`src/rtl/fb_burst_responder_pkg.sv`:
```
// ---------------------------------------------------------------------------
// fb_mem_pkg
// Shared constants and types for the framebuffer read responder.
//   FB_BASE_HI      : expected value of addr[23:20] for a framebuffer access
//   BURST_DEFAULT   : default number of words returned per accepted request
//   fb_resp_state_t : responder FSM state encoding
// ---------------------------------------------------------------------------
package fb_mem_pkg;

    localparam logic [3:0] FB_BASE_HI    = 4'hf;
    localparam int         BURST_DEFAULT = 4;

    typedef enum logic [0:0] {
        IDLE   = 1'b0,
        ACCESS = 1'b1
    } fb_resp_state_t;

endpackage : fb_mem_pkg

```
`src/rtl/fb_burst_responder_if.sv`:
```
// ---------------------------------------------------------------------------
// fb_burst_responder_if
// Request/response bundle between the TFT pixel fetcher (master) and the
// framebuffer responder (slave).
//   req      : master wants one burst (may stay high across bursts)
//   rdy      : slave can accept
//   addr     : burst start address, sampled only on accept
//   data     : returned word, valid while ifrdy is high, held until next ifrdy
//   ifrdy    : one-cycle strobe per returned word
//   busy     : accept through last ifrdy, inclusive
//   bad_addr : sticky out-of-framebuffer address flag
//
// Handshake: a burst is accepted in every cycle where req & rdy is high.
// rdy depends only on responder state, never on req, so the requester may
// derive req from rdy without creating a combinational loop. Once accepted,
// a burst always completes and produces exactly BURST ifrdy strobes; there is
// no back-pressure on the returned words.
// ---------------------------------------------------------------------------
interface fb_burst_responder_if;

    logic        req;
    logic        rdy;
    logic [23:0] addr;
    logic [15:0] data;
    logic        ifrdy;
    logic        busy;
    logic        bad_addr;

    modport master (
        output req,
        output addr,
        input  rdy,
        input  data,
        input  ifrdy,
        input  busy,
        input  bad_addr
    );

    modport slave (
        input  req,
        input  addr,
        output rdy,
        output data,
        output ifrdy,
        output busy,
        output bad_addr
    );

endinterface : fb_burst_responder_if

```
`src/rtl/fb_burst_responder.sv`:
```
// ---------------------------------------------------------------------------
// fb_burst_responder
// Memory-side responder for the TFT framebuffer read port. Each accepted
// request reads BURST consecutive 16-bit words from an asynchronous SRAM,
// starting at the BURST-aligned address, and returns them one strobe each.
// Every word access lasts WAIT+1 cycles.
//
// Ports:
//   clkSYS     : system clock
//   n_reset    : asynchronous active-low reset
//   fb         : request/response bundle (slave side)
//   sram_addr  : SRAM word address (0 while idle)
//   sram_dq    : SRAM read data
//   sram_ce_n  : SRAM chip enable, active low
//   sram_oe_n  : SRAM output enable, active low
//   dbg_state  : current FSM state, for observation only
//
// Parameters: BURST (power of two, 2..16), WAIT (0..15), AW (SRAM address bits)
// ---------------------------------------------------------------------------
module fb_burst_responder
    import fb_mem_pkg::*;
#(
    parameter int BURST = BURST_DEFAULT,
    parameter int WAIT  = 1,
    parameter int AW    = 20
) (
    input  logic           clkSYS,
    input  logic           n_reset,
    fb_burst_responder_if.slave fb,
    output logic [AW-1:0]  sram_addr,
    input  logic [15:0]    sram_dq,
    output logic           sram_ce_n,
    output logic           sram_oe_n,
    output fb_resp_state_t dbg_state
);

    localparam int IW = $clog2(BURST);  // word index width inside a burst
    localparam int WW = 4;              // wait counter width, covers WAIT up to 15

    fb_resp_state_t  state_q, state_d;
    logic [IW-1:0]   idx_q, idx_d;
    logic [WW-1:0]   wc_q, wc_d;
    logic [AW-IW-1:0] base_q, base_d;   // aligned base, low IW bits implied zero
    logic [15:0]     data_q, data_d;
    logic            ifrdy_q, ifrdy_d;
    logic            bad_q, bad_d;

    logic accept;
    logic word_done;
    logic last_word;

    assign accept    = fb.req && (state_q == IDLE);
    assign word_done = (state_q == ACCESS) && (wc_q == WW'(WAIT));
    assign last_word = (idx_q == IW'(BURST - 1));

    // State register and datapath registers
    always_ff @(posedge clkSYS or negedge n_reset) begin
        if (!n_reset) begin
            state_q <= IDLE;
            idx_q   <= '0;
            wc_q    <= '0;
            base_q  <= '0;
            data_q  <= '0;
            ifrdy_q <= 1'b0;
            bad_q   <= 1'b0;
        end else begin
            state_q <= state_d;
            idx_q   <= idx_d;
            wc_q    <= wc_d;
            base_q  <= base_d;
            data_q  <= data_d;
            ifrdy_q <= ifrdy_d;
            bad_q   <= bad_d;
        end
    end

    // Next-state logic
    always_comb begin
        state_d = state_q;
        case (state_q)
            IDLE:    if (accept) state_d = ACCESS;
            ACCESS:  if (word_done && last_word) state_d = IDLE;
            default: state_d = IDLE;
        endcase
    end

    // Word timer and capture path. The capture on the last word and the
    // transition to IDLE happen on the same edge, so the last strobe lands in
    // the first IDLE cycle and a new request can be accepted right there.
    always_comb begin
        idx_d   = idx_q;
        wc_d    = wc_q;
        base_d  = base_q;
        data_d  = data_q;
        ifrdy_d = 1'b0;
        bad_d   = bad_q;
        if (accept) begin
            idx_d  = '0;
            wc_d   = '0;
            base_d = fb.addr[AW-1:IW];
            if (fb.addr[23:20] != FB_BASE_HI) bad_d = 1'b1;
        end else if (state_q == ACCESS) begin
            if (word_done) begin
                wc_d    = '0;
                idx_d   = idx_q + 1'b1;
                data_d  = sram_dq;
                ifrdy_d = 1'b1;
            end else begin
                wc_d = wc_q + 1'b1;
            end
        end
    end

    // Outputs. The base is aligned, so concatenating the index is base + idx.
    always_comb begin
        fb.rdy    = (state_q == IDLE);
        sram_ce_n = (state_q != ACCESS);
        sram_oe_n = (state_q != ACCESS);
        sram_addr = (state_q == ACCESS) ? {base_q, idx_q} : '0;
    end

    assign fb.data     = data_q;
    assign fb.ifrdy    = ifrdy_q;
    assign fb.busy     = accept || (state_q == ACCESS) || ifrdy_q;
    assign fb.bad_addr = bad_q;
    assign dbg_state   = state_q;

endmodule : fb_burst_responder

```
`src/flat_wrapper.sv`:
```
// flat-port wrapper written by rule: the top's interface ports become plain ports
module fb_burst_responder_flat import fb_mem_pkg::*;
#(
    parameter int BURST = BURST_DEFAULT,
    parameter int WAIT  = 1,
    parameter int AW    = 20
)
  (clkSYS, n_reset, sram_addr, sram_dq, sram_ce_n, sram_oe_n, dbg_state, fb_req, fb_addr, fb_rdy, fb_data, fb_ifrdy, fb_busy, fb_bad_addr);
  fb_burst_responder_if fb_i ();
  input  logic clkSYS;
  input  logic n_reset;
  output logic [AW-1:0] sram_addr;
  input  logic [15:0] sram_dq;
  output logic sram_ce_n;
  output logic sram_oe_n;
  output fb_resp_state_t dbg_state;
  input wire logic [$bits(fb_i.req)-1:0] fb_req;
  input wire logic [$bits(fb_i.addr)-1:0] fb_addr;
  output wire logic [$bits(fb_i.rdy)-1:0] fb_rdy;
  output wire logic [$bits(fb_i.data)-1:0] fb_data;
  output wire logic [$bits(fb_i.ifrdy)-1:0] fb_ifrdy;
  output wire logic [$bits(fb_i.busy)-1:0] fb_busy;
  output wire logic [$bits(fb_i.bad_addr)-1:0] fb_bad_addr;
  assign fb_i.req = fb_req;
  assign fb_i.addr = fb_addr;
  assign fb_rdy = fb_i.rdy;
  assign fb_data = fb_i.data;
  assign fb_ifrdy = fb_i.ifrdy;
  assign fb_busy = fb_i.busy;
  assign fb_bad_addr = fb_i.bad_addr;
  fb_burst_responder #(.BURST(BURST), .WAIT(WAIT), .AW(AW)) u_core (.clkSYS(clkSYS), .n_reset(n_reset), .fb(fb_i), .sram_addr(sram_addr), .sram_dq(sram_dq), .sram_ce_n(sram_ce_n), .sram_oe_n(sram_oe_n), .dbg_state(dbg_state));
endmodule
```
`config.mk`:
```
export PLATFORM = ihp-sg13g2
export DESIGN_NAME = fb_burst_responder_flat
export DESIGN_NICKNAME = d
export VERILOG_FILES = /design/src/rtl/fb_burst_responder_pkg.sv /design/src/rtl/fb_burst_responder_if.sv /design/src/rtl/fb_burst_responder.sv /design/src/flat_wrapper.sv
export SDC_FILE = /design/constraint.sdc
export NUM_CORES = 1
export LEC_CHECK = 0
export ABC_AREA = 1
export ABC_CLOCK_PERIOD_IN_PS = 1350
export BUFFER_PORTS_ARGS = -buffer_cell sg13g2_buf_2
export CAP_MARGIN = 20
export CORE_MARGIN = 25
export CORE_UTILIZATION = 53
export CTS_CLUSTER_DIAMETER = 60
export DETAILED_ROUTE_END_ITERATION = 8
export PLACE_DENSITY = 0.84
export SLEW_MARGIN = 0
export SYNTH_ARGS = -nofsm -noshare
export SYNTH_HDL_FRONTEND = slang
export SYNTH_SLANG_ARGS = --single-unit
```
`constraint.sdc`:
```
create_clock -name clkSYS -period 1.35 [get_ports clkSYS]
set_clock_uncertainty 0.05 [all_clocks]
set_input_delay 0.135 -clock clkSYS [delete_from_list [all_inputs] [get_ports clkSYS]]
set_output_delay 0.135 -clock clkSYS [all_outputs]
set_load 0.03 [all_outputs]
```
Word level (Yosys, flattened, before mapping)

Cells that the tools add are included.

Output and inout port bits: 43
Word-level logic and storage cells: 37
Bits in registers: 43
Input bits: 43

Bitwise gates (word level): 2
Add/subtract/negate cells: 2
Equality and inequality tests: 3
Muxes and demuxes: 13
Reductions and logical operators: 10

Operators by type and width:

| cell                | number |
|---|---|
| $mux 20             | 1 |
| $mux 4              | 3 |
| $mux 2              | 3 |
| $mux 1              | 5 |
| $add 4x1->4 const B | 1 |
| $eq 4x1->1 const B  | 1 |
| $ne 4x4->1 const B  | 1 |
| $reduce_and 2->1    | 2 |
| $reduce_bool 2->1   | 2 |
| $logic_and 1x1->1   | 3 |
| $reduce_and 3->1    | 1 |
| $add 2x1->2 const B | 1 |
| $eq 2x2->1 const B  | 1 |
| $logic_or 1x1->1    | 2 |
| $not 1->1           | 2 |
| $pmux 1 s2          | 1 |

Logic depth before layout (Yosys ltp)

Gate-level depths: netlist (run 1).

Depth in word-level cells: 5
Gate-level depth with buffers: 7
Mapped depth without buffers: 6

Worst setup path after synthesis (run 1)

Ideal clock, no wire load.

Kind: reg-to-reg
Start point: reg u_core.state_q (netlist: u_core.dbg_state)
End point: reg u_core.base_q[0]
Arrival: 0.774 ns
Slack: 0.404 ns
Period minus slack after synthesis: 0.946 ns
Setup time: 0.122 ns
Cell stages (with the launch flop): 5
Data required time: 1.178 ns
Buffers on the path: 1
Path through: dfrbpq_1 > inv_4 > nand2_2 > buf_8 > mux2_1

Word-level cells in the longest chain between the ends: 2

RTL lines:

| element                | RTL line                 | RTL |
|---|---|---|
| from (decl)            | fb_burst_responder.sv:40 | `fb_resp_state_t state_q, state_d;` |
| from (signal assigned) | fb_burst_responder.sv:67 | `state_q <= state_d;` |
| $not 1->1              | -                        |  |
| net fb_rdy             | flat_wrapper.sv:19       | `output wire logic [$bits(fb_i.rdy)-1:0] fb_rdy;` |
| $logic_and 1x1->1      | fb_burst_responder.sv:52 | `assign accept = fb.req && (state_q == IDLE);` |
| to (signal assigned)   | fb_burst_responder.sv:70 | `base_q <= base_d;` |
| to (decl)              | fb_burst_responder.sv:43 | `logic [AW-IW-1:0] base_q, base_d;` |

The timed path passes the listed nets, and every way through them passes these cells.
A chain may end at the register's enable or synchronous reset.

Worst setup path after layout (run 1)

Start point: reg u_core.state_q (netlist: u_core.dbg_state)
End point: out sram_addr[10]

Word-level cells in the longest chain between the ends: 1

RTL lines:

| element   | RTL line                  | RTL |
|---|---|---|
| $mux 20   | fb_burst_responder.sv:119 | `sram_addr = (state_q == ACCESS) ? {base_q, idx_q} : '0;` |
| to (decl) | flat_wrapper.sv:12        | `output logic [AW-1:0] sram_addr;` |

No other way between the ends.

==> summary.txt, run 1 <==
Status: complete, no violations
Chip height: 132 um
Global route total overflow: 0
Worst slew pin tran: 0.220 ns
Routability cong.: 0.539
RSZ-0062 raised after global routing: no
Final setup violation count: 0
Setup TNS Final: 0 ns
Biggest area consumer among synthesized cells: dfrbpq_1
DIE AREA: 17400 um2
Number of buffers and inverters on the critical path: 4
Syn avg cell area: 17.6 um2
Drt pass-1 iters: 4
Seq cells post-synth: 43
Port bufs: 83
Cell Chain, Critical Path: buf_2 > buf_1 > nand2_1 > inv_1 > buf_2
Share of layout cells above drive strength 1: 32.7%
Well Taps: 0
Crit end category: primary output
Global-route wire length before repair: 11000 um
Total power: 5.05 mW
Finished layout cell area: 4450 um2
CP Launch Type: flop
Largest net degree at the start of global routing: 9
Netlist cell types: 20
Hold buffers post-CTS: 0
Worst rel slew slack: 91.2%
Initial antenna violation count: 0
Minimum clock period: 1.20 ns
Post-synth top cells: nand2_1, dfrbpq_1, inv_1
Post-CTS setup repair buffer count: 0
Crit path max fanout: 8
Core area: 6440 um2
N_diodes: 0
Most numerous cell in the Yosys netlist: nand2_1
Placed inst area: 4290 um2
Placed wire-length estimate: 6030 um
CP Data Arrival Time: 1.02 ns
CTS Buf Count: 9
CP dominant cell by count: buf_2
CTS tree: built
Starting Density: 55.3%
Die width: 132 um
Max Clock Freq: 831 MHz
H-tree Lvls: 3
DR iter-0 viols: 84
Peak VDD IR: 0.0138 V
Slew Limit Fails: 0
Final WL: 7140 um
Fin nets: 349
# fillers: 316
Final Hold Fails: 0
CP peak stage delay: 0.25 ns
CP Class: reg -> out
Total track usage: 5.71%
Post-Syn Instances: 202
Worst skew pair latency: 0.22 ns
Yosys top cell area share: 59.1%
Clk pin slew, worst setup/hold paths: 0.04 ns
Hold Path Class: in -> reg
FP Rows: 21
Vias in the first global route: 1650
Cell family with most CP delay: buffers and inverters
Synth Net Count: 245
Root buffer cell: buf_4
Top post-synthesis cells by area: dfrbpq_1, mux2_1, nand2_1
Warnings, synthesis: 1
Seq/Total Area, Yosys: 59.1%
Post-DR vias/cell: 4.98
Max-fanout violation count: 0
Clock Sinks: 43
Final ANT Viol Nets: 0
DRC Markers: 0
Leakage: 152 nW
Max cap viols: 0
Mapped Area: 3560 um2
Ports: 86
Top FF cell, synth: dfrbpq_1
CTS Buffer Depth: 2
Critical Path RT: 1.16 ns
CP max stage cell: dfrbpq_1
PwrDens: 1130 nW/um2
Routed len/inst: 23.1 um
Part of the cycle the worst path needs: 89.1%
Vias post-DR: 1540
Layout overhead on the synthesized area: 25.0%
==> power breakdown <==
group	total (mW)	internal (mW)	switching, mW
registers	2.76	2.55	0.209
clock network	0.521	0.256	0.265
logic	1.77	0.696	1.07
total	5.05	3.50	1.55
==> worst reg2reg max path: cells and delay by family, from the launching register on <==
family                 cells  stage delay [ns]
buffers and inverters      2             0.29
muxes                      1             0.21
DFF                        1             0.25
and+or+nand+nor            1             0.10
==> kinds of logic after synthesis <==
logic type | share of synthesized area [%]
and+or+nand+nor | 13.8
buffers and inverters | 11.9
muxes | 9.17
DFF | 59.1
AOI/OAI and AO/OA | 6.01
==> metal layers <==
metal | routed length (um) | up-vias | track usage, %
Metal1 | - | 858 | -
Metal2 | 3720 | 676 | 13.4
Metal3 | 3390 | 6 | 9.81
Metal4 | 30 | 0 | 0
Metal5 | 0 | - | 0
==> layout by cell type (no fill, tap or decap), types with 3 or more instances in the layout <==
| master | n |
|---|---|
| nand2_1 | 45 |
| dfrbpq_1 | 43 |
| mux2_1 | 18 |
| buf_4 | 9 |
| buf_2 | 86 |
| nor2_1 | 6 |
| o21ai_1 | 18 |
| inv_1 | 48 |
| buf_1 | 17 |
| nand2_2 | 3 |
| a21oi_1 | 3 |
==> cell type report <==
| class | count | area [um2] | share of cell area, % |
|---|---|---|---|
| Clock buffer | 9 | 131 | 2.93 |
| Timing Repair Buffer | 103 | 904 | 20.3 |
| Multi-Input combinational cell | 104 | 1030 | 23.2 |
| Clock inverter | 5 | 27.2 | 0.611 |
| Inverter | 45 | 252 | 5.66 |
| Sequential cell | 43 | 2110 | 47.3 |
==> state kept, by name (all words and copies together), names as in the netlist <==
register and flops:
u_core.base_q 18, u_core.wc_q 4, u_core.dbg_state 1, u_core.fb.ifrdy 1
u_core.idx_q 2, u_core.fb.data 16, u_core.fb.bad_addr 1
==> through the flow <==
stage | std cells | setup slack [ns] | util [%] | hold slack, ns
6_report | 309 | 0.147 | 69.1 | 0.0352
5_1_grt | 309 | 0.0427 | 69.1 | 0.0173
4_1_cts | 309 | 0.0766 | 69.1 | 0.0264
3_5_place_dp | 295 | 0.314 | 66.7 | 0.229
3_3_place_gp | 295 | 0.330 | 66.7 | 0.225
2_1_floorplan | 202 | 0.404 | - | 0.182
==> final timing paths <==
path / slack (ns) / start / to / depth (start not counted)
max in group asynchronous: 0.80 / n_reset / u_core.base_q[4]$_DFFE_PN0P_ / 3
hold reg to reg: 0.24 / u_core.fb.bad_addr$_DFFE_PN0P_ / u_core.fb.bad_addr$_DFFE_PN0P_ / 1
setup reg to reg: 0.32 / u_core.dbg_state$_DFF_PN0_ / u_core.base_q[6]$_DFFE_PN0P_ / 4
setup / recovery: 0.15 / u_core.dbg_state$_DFF_PN0_ / sram_addr[10] / 5
min in group asynchronous: 0.10 / n_reset / u_core.fb.data[5]$_DFFE_PN0P_ / 1
hold / removal: 0.04 / sram_dq[12] / u_core.fb.data[12]$_DFFE_PN0P_ / 3
==> repair_timing <==
action                                 4_1_cts  5_1_grt
setup endpoints to repair                    0        4
gates resized for setup                      0        1
endpoints found under the hold margin        0        0
No activity file was read; power rests on OpenSTA's default activity.
==> run 2: changes to the inputs <==
--- a/config.mk
+++ b/config.mk
@@ -14,6 +14,7 @@
 export CTS_CLUSTER_DIAMETER = 60
 export DETAILED_ROUTE_END_ITERATION = 8
 export PLACE_DENSITY = 0.84
+export SETUP_SLACK_MARGIN = 0.5
 export SLEW_MARGIN = 0
 export SYNTH_ARGS = -nofsm -noshare
 export SYNTH_HDL_FRONTEND = slang
==> run 2 against run 1 <==
  * Register-to-register slack got worse by 0.05 ns
  * Worst setup slack improved by 0.12 ns
  * Clock power rose by 12%
  * Fmax rose by 11%
  * Critical path depth rose by 3
  * Routed wire length rose by 57%
  * Global-route usage rose by 1.4 points
  * Worst hold slack got worse by 0.0080 ns
  * Final cell count rose by 9.4%
  * Clock-buffer cell count rose by 2
==> summary.txt, run 2 (same netlist as run 1, synthesis figures left out) <==
Max-fanout violation count: 0
Hold buffers post-CTS: 0
Slew Limit Fails: 0
Vias in the first global route: 1799
Metal2 wire length: 5960 um
Hold Path Class: in -> reg
CP Class: reg -> reg
CP Data Arrival Time: 1.13 ns
Crit end category: flop
Initial antenna violation count: 0
Port bufs: 83
CP Launch Type: flop
Status: complete, no violations
Total power: 6.22 mW
Crit path max fanout: 5
Clk pwr share: 9.4%
Worst rel slew slack: 90.4%
Setup TNS Final: 0 ns
Most frequent cells in the layout: buf_2, dfrbpq_1, buf_8
Core area: 6440 um2
Root buffer cell: buf_4
Die width: 132 um
CTS Buf Count: 9
Largest register FFs: 18
Clk pin slew, worst setup/hold paths: 0.05 ns
Final Hold Fails: 0
Internal: 4.19 mW
Fin nets: 376
Peak VDD IR: 0.00996 V
CTS tree: built
FP Rows: 21
Vias post-DR: 1964
RSZ-0062 raised after global routing: yes
Worst skew pair latency: 0.22 ns
Final ANT Viol Nets: 0
Sw Ratio: 32.6%
Chip height: 132 um
Largest net degree at the start of global routing: 9
Largest Register: u_core.base_q
Worst slew pin tran: 0.242 ns
Layout overhead on the synthesized area: 54.6%
DR iter-0 viols: 222
Clock Sinks: 43
Global-route wire length before repair: 13400 um
Total track usage: 7.09%
PwrDens: 1130 nW/um2
CTS Buffer Depth: 2
Part of the cycle the worst path needs: 80.1%
N_diodes: 0
Leakage: 125 nW
Sw Pwr: 2.03 mW
Commonest non-fill, non-tap cell in the layout: buf_2
Max cap viols: 0
Combinational fraction of design power: 44.9%
DR WL Metal3: 4400 um
Final setup violation count: 0
Flop pwr share: 45.7%
Routed len/inst: 33.1 um
Max Clock Freq: 925 MHz
Drt pass-1 iters: 4
H-tree Lvls: 3
Routability cong.: 0.551
Global route total overflow: 0
Ports: 86
DIE AREA: 17400 um2
Starting Density: 55.3%
Final WL: 11200 um
Minimum clock period: 1.08 ns
Share of layout cells above drive strength 1: 51.2%
Placed wire-length estimate: 6280 um
Post-DR vias/cell: 5.81
DRC Markers: 0
Critical Path RT: 1.40 ns
Well Taps: 0
DR WL Metal4: 808 um
==> run 2: cell type report <==
cell class	count	area [um2]
Clock buffer	11	145
Clock inverter	5	27.2
Fill cell	191	934
Inverter	45	305
Multi-Input combinational cell	104	1150
Sequential cell	43	2110
Timing Repair Buffer	130	1770
==> run 2: metal layers <==
metal / GRT usage [%] / part of all wire [%] / vias to the layer above
Metal1: - / - / 921
Metal2: 19.1 / 53 / 926
Metal3: 10.3 / 39 / 115
Metal4: 0 / 7.2 / 2
Metal5: 0 / 0.13 / -
==> run 2: repair_timing <==
action / CTS / global route
gates resized for setup: 118 / 25
setup buffers: 24 / 5
pin swaps: 4 / 4
setup endpoints to repair: 59 / 68
==> run 2: power by group through the flow <==
stage / logic (mW) / clock network, mW / registers [mW]
floorplan: 0.990 / 0 / 2.96
global placement: 1.76 / 0 / 2.76
detailed placement: 1.81 / 0 / 2.79
CTS: 2.57 / 0.570 / 2.78
global route: 2.96 / 0.635 / 2.89
finish: 2.79 / 0.585 / 2.84
==> run 2: path summary, 6_finish.rpt <==
path	startpoint	to	slack, ns	cells after the start
hold / removal	sram_dq[5]	u_core.fb.data[5]$_DFFE_PN0P_	0.03	3
setup reg to reg	u_core.dbg_state$_DFF_PN0_	u_core.wc_q[1]$_DFFE_PN0P_	0.27	8
min in group asynchronous	n_reset	u_core.fb.data[3]$_DFFE_PN0P_	0.08	1
setup / recovery	u_core.dbg_state$_DFF_PN0_	u_core.wc_q[1]$_DFFE_PN0P_	0.27	8
max in group asynchronous	n_reset	u_core.wc_q[0]$_DFFE_PN0P_	0.70	3
hold reg to reg	u_core.fb.data[5]$_DFFE_PN0P_	u_core.fb.data[5]$_DFFE_PN0P_	0.24	2
==> run 2: through the flow <==
stage | util, % | setup WS [ns] | cell area, um2 | hold slack (ns) | instances
floorplan | - | 0.494 | 3560 | 0.182 | 202
global placement | 66.5 | 0.365 | 4280 | 0.225 | 293
detailed placement | 66.5 | 0.306 | 4280 | 0.231 | 293
CTS | 82.4 | 0.346 | 5310 | 0.0175 | 333
global route | 85.5 | 0.190 | 5500 | 0.00832 | 338
finish | 85.5 | 0.269 | 5500 | 0.0272 | 338
==> run 2: critical path, stage by stage (launching register included) <==
cell and delay (ns):
dfrbpq_2 0.24, buf_1 0.12, nand2_2 0.06, nor2b_2 0.09
nand2_2 0.10, buf_2 0.11, buf_8 0.08, nand2_1 0.06
a21oi_2 0.07
==> run 3: changes to the inputs <==
--- a/config.mk
+++ b/config.mk
@@ -6,14 +6,14 @@
 export NUM_CORES = 1
 export LEC_CHECK = 0
 export ABC_AREA = 1
-export ABC_CLOCK_PERIOD_IN_PS = 1350
+export ABC_CLOCK_PERIOD_IN_PS = 1000
 export BUFFER_PORTS_ARGS = -buffer_cell sg13g2_buf_2
 export CAP_MARGIN = 20
 export CORE_MARGIN = 25
-export CORE_UTILIZATION = 53
+export CORE_UTILIZATION = 49
 export CTS_CLUSTER_DIAMETER = 60
 export DETAILED_ROUTE_END_ITERATION = 8
-export PLACE_DENSITY = 0.84
+export PLACE_DENSITY = 0.78
 export SETUP_SLACK_MARGIN = 0.5
 export SLEW_MARGIN = 0
 export SYNTH_ARGS = -nofsm -noshare
==> constraint.sdc (replaced) <==
create_clock -name clkSYS -period 1 [get_ports clkSYS]
set_clock_uncertainty 0.05 [all_clocks]
set_input_delay 0.1 -clock clkSYS [delete_from_list [all_inputs] [get_ports clkSYS]]
set_output_delay 0.1 -clock clkSYS [all_outputs]
set_load 0.03 [all_outputs]
==> run 3 against run 2 <==
  * The flow now finishes with violations (hold timing, setup timing)
  * Worst setup slack got worse by 0.29 ns
  * Sequential share of layout area decreased by 4.4 points
  * Critical path depth unchanged
  * Clock-buffer cell count unchanged
  * Fmax increased by 5.4%
  * Combinational power increased by 60%
  * Utilization increased by 4.4 points
==> summary.txt, run 3 (same netlist as run 1, synthesis figures left out) <==
Largest Register: u_core.base_q
Register area: 2140 um2
Chip height: 135 um
Placed wire-length estimate: 5920 um
Failing checks: hold timing, setup timing
Minimum clock period: 1.03 ns
Clock Sinks: 43
CP max stage cell: dfrbpq_2
Clk pin slew, worst setup/hold paths: 0.05 ns
Finished layout cell area: 6320 um2
Final setup violation count: 7
Final Hold Fails: 6
N_diodes: 0
Routed len/inst: 32.3 um
Crit path max fanout: 7
DIE AREA: 18300 um2
Hold Path Sink: u_core.fb.data[4]$_DFFE_PN0P_
Post-DR vias/cell: 5.51
Vias in the first global route: 1900
Part of the cycle the worst path needs: 103%
Port bufs: 83
CP peak stage delay: 0.22 ns
Global route total overflow: 0
Hold depth: 3
Well Taps: 0
Core area: 7030 um2
Status: finished, violations left
Total power: 9.23 mW
Number of buffers and inverters on the critical path: 3
Max cap viols: 0
DRC Markers: 0
# fillers: 153
CTS tree: built
Share of layout cells above drive strength 1: 57.6%
CP Class: reg -> reg
Worst slew pin tran: 0.220 ns
Worst hold slack: -0.00733 ns
Vias post-DR: 1949
Die width: 135 um
Root buffer cell: buf_4
Slew Limit Fails: 0
Placed inst area: 4370 um2
Leakage: 141 nW
Peak VDD IR: 0.0121 V
Commonest non-fill, non-tap cell in the layout: buf_8
Layout overhead on the synthesized area: 77.4%
Cell Chain, Critical Path: buf_8 > nand2_2 > nor2b_2 > nand2_2 > buf_8 > buf_2 > nand3_1 > nand2_1
Worst skew pair latency: 0.23 ns
PwrDens: 1460 nW/um2
Routability cong.: 0.547
FP Rows: 22
Max Clock Freq: 975 MHz
Final WL: 11400 um
Fin nets: 392
Metal2 wire length: 6110 um
CP Launch Type: flop
Largest net degree at the start of global routing: 9
Setup ws final: -0.0261 ns
Crit end category: flop
CP Data Arrival Time: 1.09 ns
Most frequent cells in the layout: buf_8, buf_2, buf_1
Max-fanout violation count: 0
CTS Buffer Depth: 2
Initial antenna violation count: 0
Worst hold start: sram_dq[4]
DR iter-0 viols: 162
Global-route wire length before repair: 14500 um
Starting Density: 50.7%
Reg2Reg Setup Slack: -0.03 ns
DR WL Metal3: 4760 um
R2R Path Start: u_core.dbg_state$_DFF_PN0_
Ports: 86
R2R Path End: u_core.idx_q[0]$_DFFE_PN0P_
Critical Path RT: 1.06 ns
Final ANT Viol Nets: 0
RSZ-0062 raised after global routing: yes
Cell family with most CP delay: simple AND/OR/NAND/NOR gates
Worst R2R Path Depth: 8
H-tree Lvls: 3
Worst rel slew slack: 91.2%
Area of the multi-input gates: 1140 um2
DR WL Metal4: 574 um
Hold Path Class: in -> reg
CTS Buf Count: 9
Total track usage: 7.55%
Drt pass-1 iters: 4
Largest register FFs: 18
[run 3: cell count changes in the layout (fill, tap and decap cells not counted), sizes merged]
cell,before,now
buf,141,157
[run 3: layer usage]
metal / GRT usage, % / part of all wire [%] / up-vias
Metal1: - / - / 955
Metal2: 20.0 / 53 / 913
Metal3: 11.2 / 42 / 81
Metal4: 0.0771 / 5.0 / 0
Metal5: 0 / 0 / -
[run 3: worst min-delay path, stage by stage]
cell     delay (ns)
buf_2          0.06
inv_1          0.03
o21ai_1        0.05
[run 3: layout make-up]
class	instances	share of cell area, %
clock inverter	5	0.431
multi-input combinational	104	18.0
inverter	45	5.05
clock buffer	11	2.30
sequential	43	33.9
timing repair buffer	146	40.3
[run 3: how the worst max path moves through the flow]
stage | start | to | slack [ns] | cells after the start
2_1_floorplan | u_core.dbg_state$_DFF_PN0_ | u_core.base_q[0]$_DFFE_PN0P_ | 0.14 | 4
3_3_place_gp | u_core.dbg_state$_DFF_PN0_ | u_core.fb.data[6]$_DFFE_PN0P_ | 0.07 | 5
5_1_grt | u_core.dbg_state$_DFF_PN0_ | u_core.idx_q[0]$_DFFE_PN0P_ | -0.09 | 8
6_report | u_core.dbg_state$_DFF_PN0_ | u_core.idx_q[0]$_DFFE_PN0P_ | -0.03 | 8
3_5_place_dp | u_core.dbg_state$_DFF_PN0_ | u_core.base_q[4]$_DFFE_PN0P_ | 0.06 | 5
4_1_cts | u_core.dbg_state$_DFF_PN0_ | fb_busy | 0.04 | 6
[run 3: where the power goes]
| group | internal [mW] | switching (mW) |
|---|---|---|
| sequential | 3.51 | 0.459 |
| combinational | 2.49 | 1.98 |
| clock | 0.369 | 0.421 |
| total | 6.36 | 2.86 |
[run 3: stage by stage]
stage	worst slack [ns]	hold WS, ns	setup TNS (ns)	utilization [%]	std cells
after detailed placement	0.0633	0.228	0	62.2	296
after global routing	-0.0850	-0.0219	-1.68	89.9	354
after CTS	0.0390	-0.0160	0	82.8	342
after floorplan	0.145	0.147	0	-	202
after global placement	0.0747	0.224	0	62.2	296
final	-0.0261	-0.00733	-0.0688	89.9	354
[run 3: timing repair]
item                                    CTS  global route
gates resized for setup                 176            41
endpoints found under the hold margin    16            18
setup buffers                            30            12
pin swaps                                 1             3
cloned                                    0             0
endpoints found under the setup margin   86            86
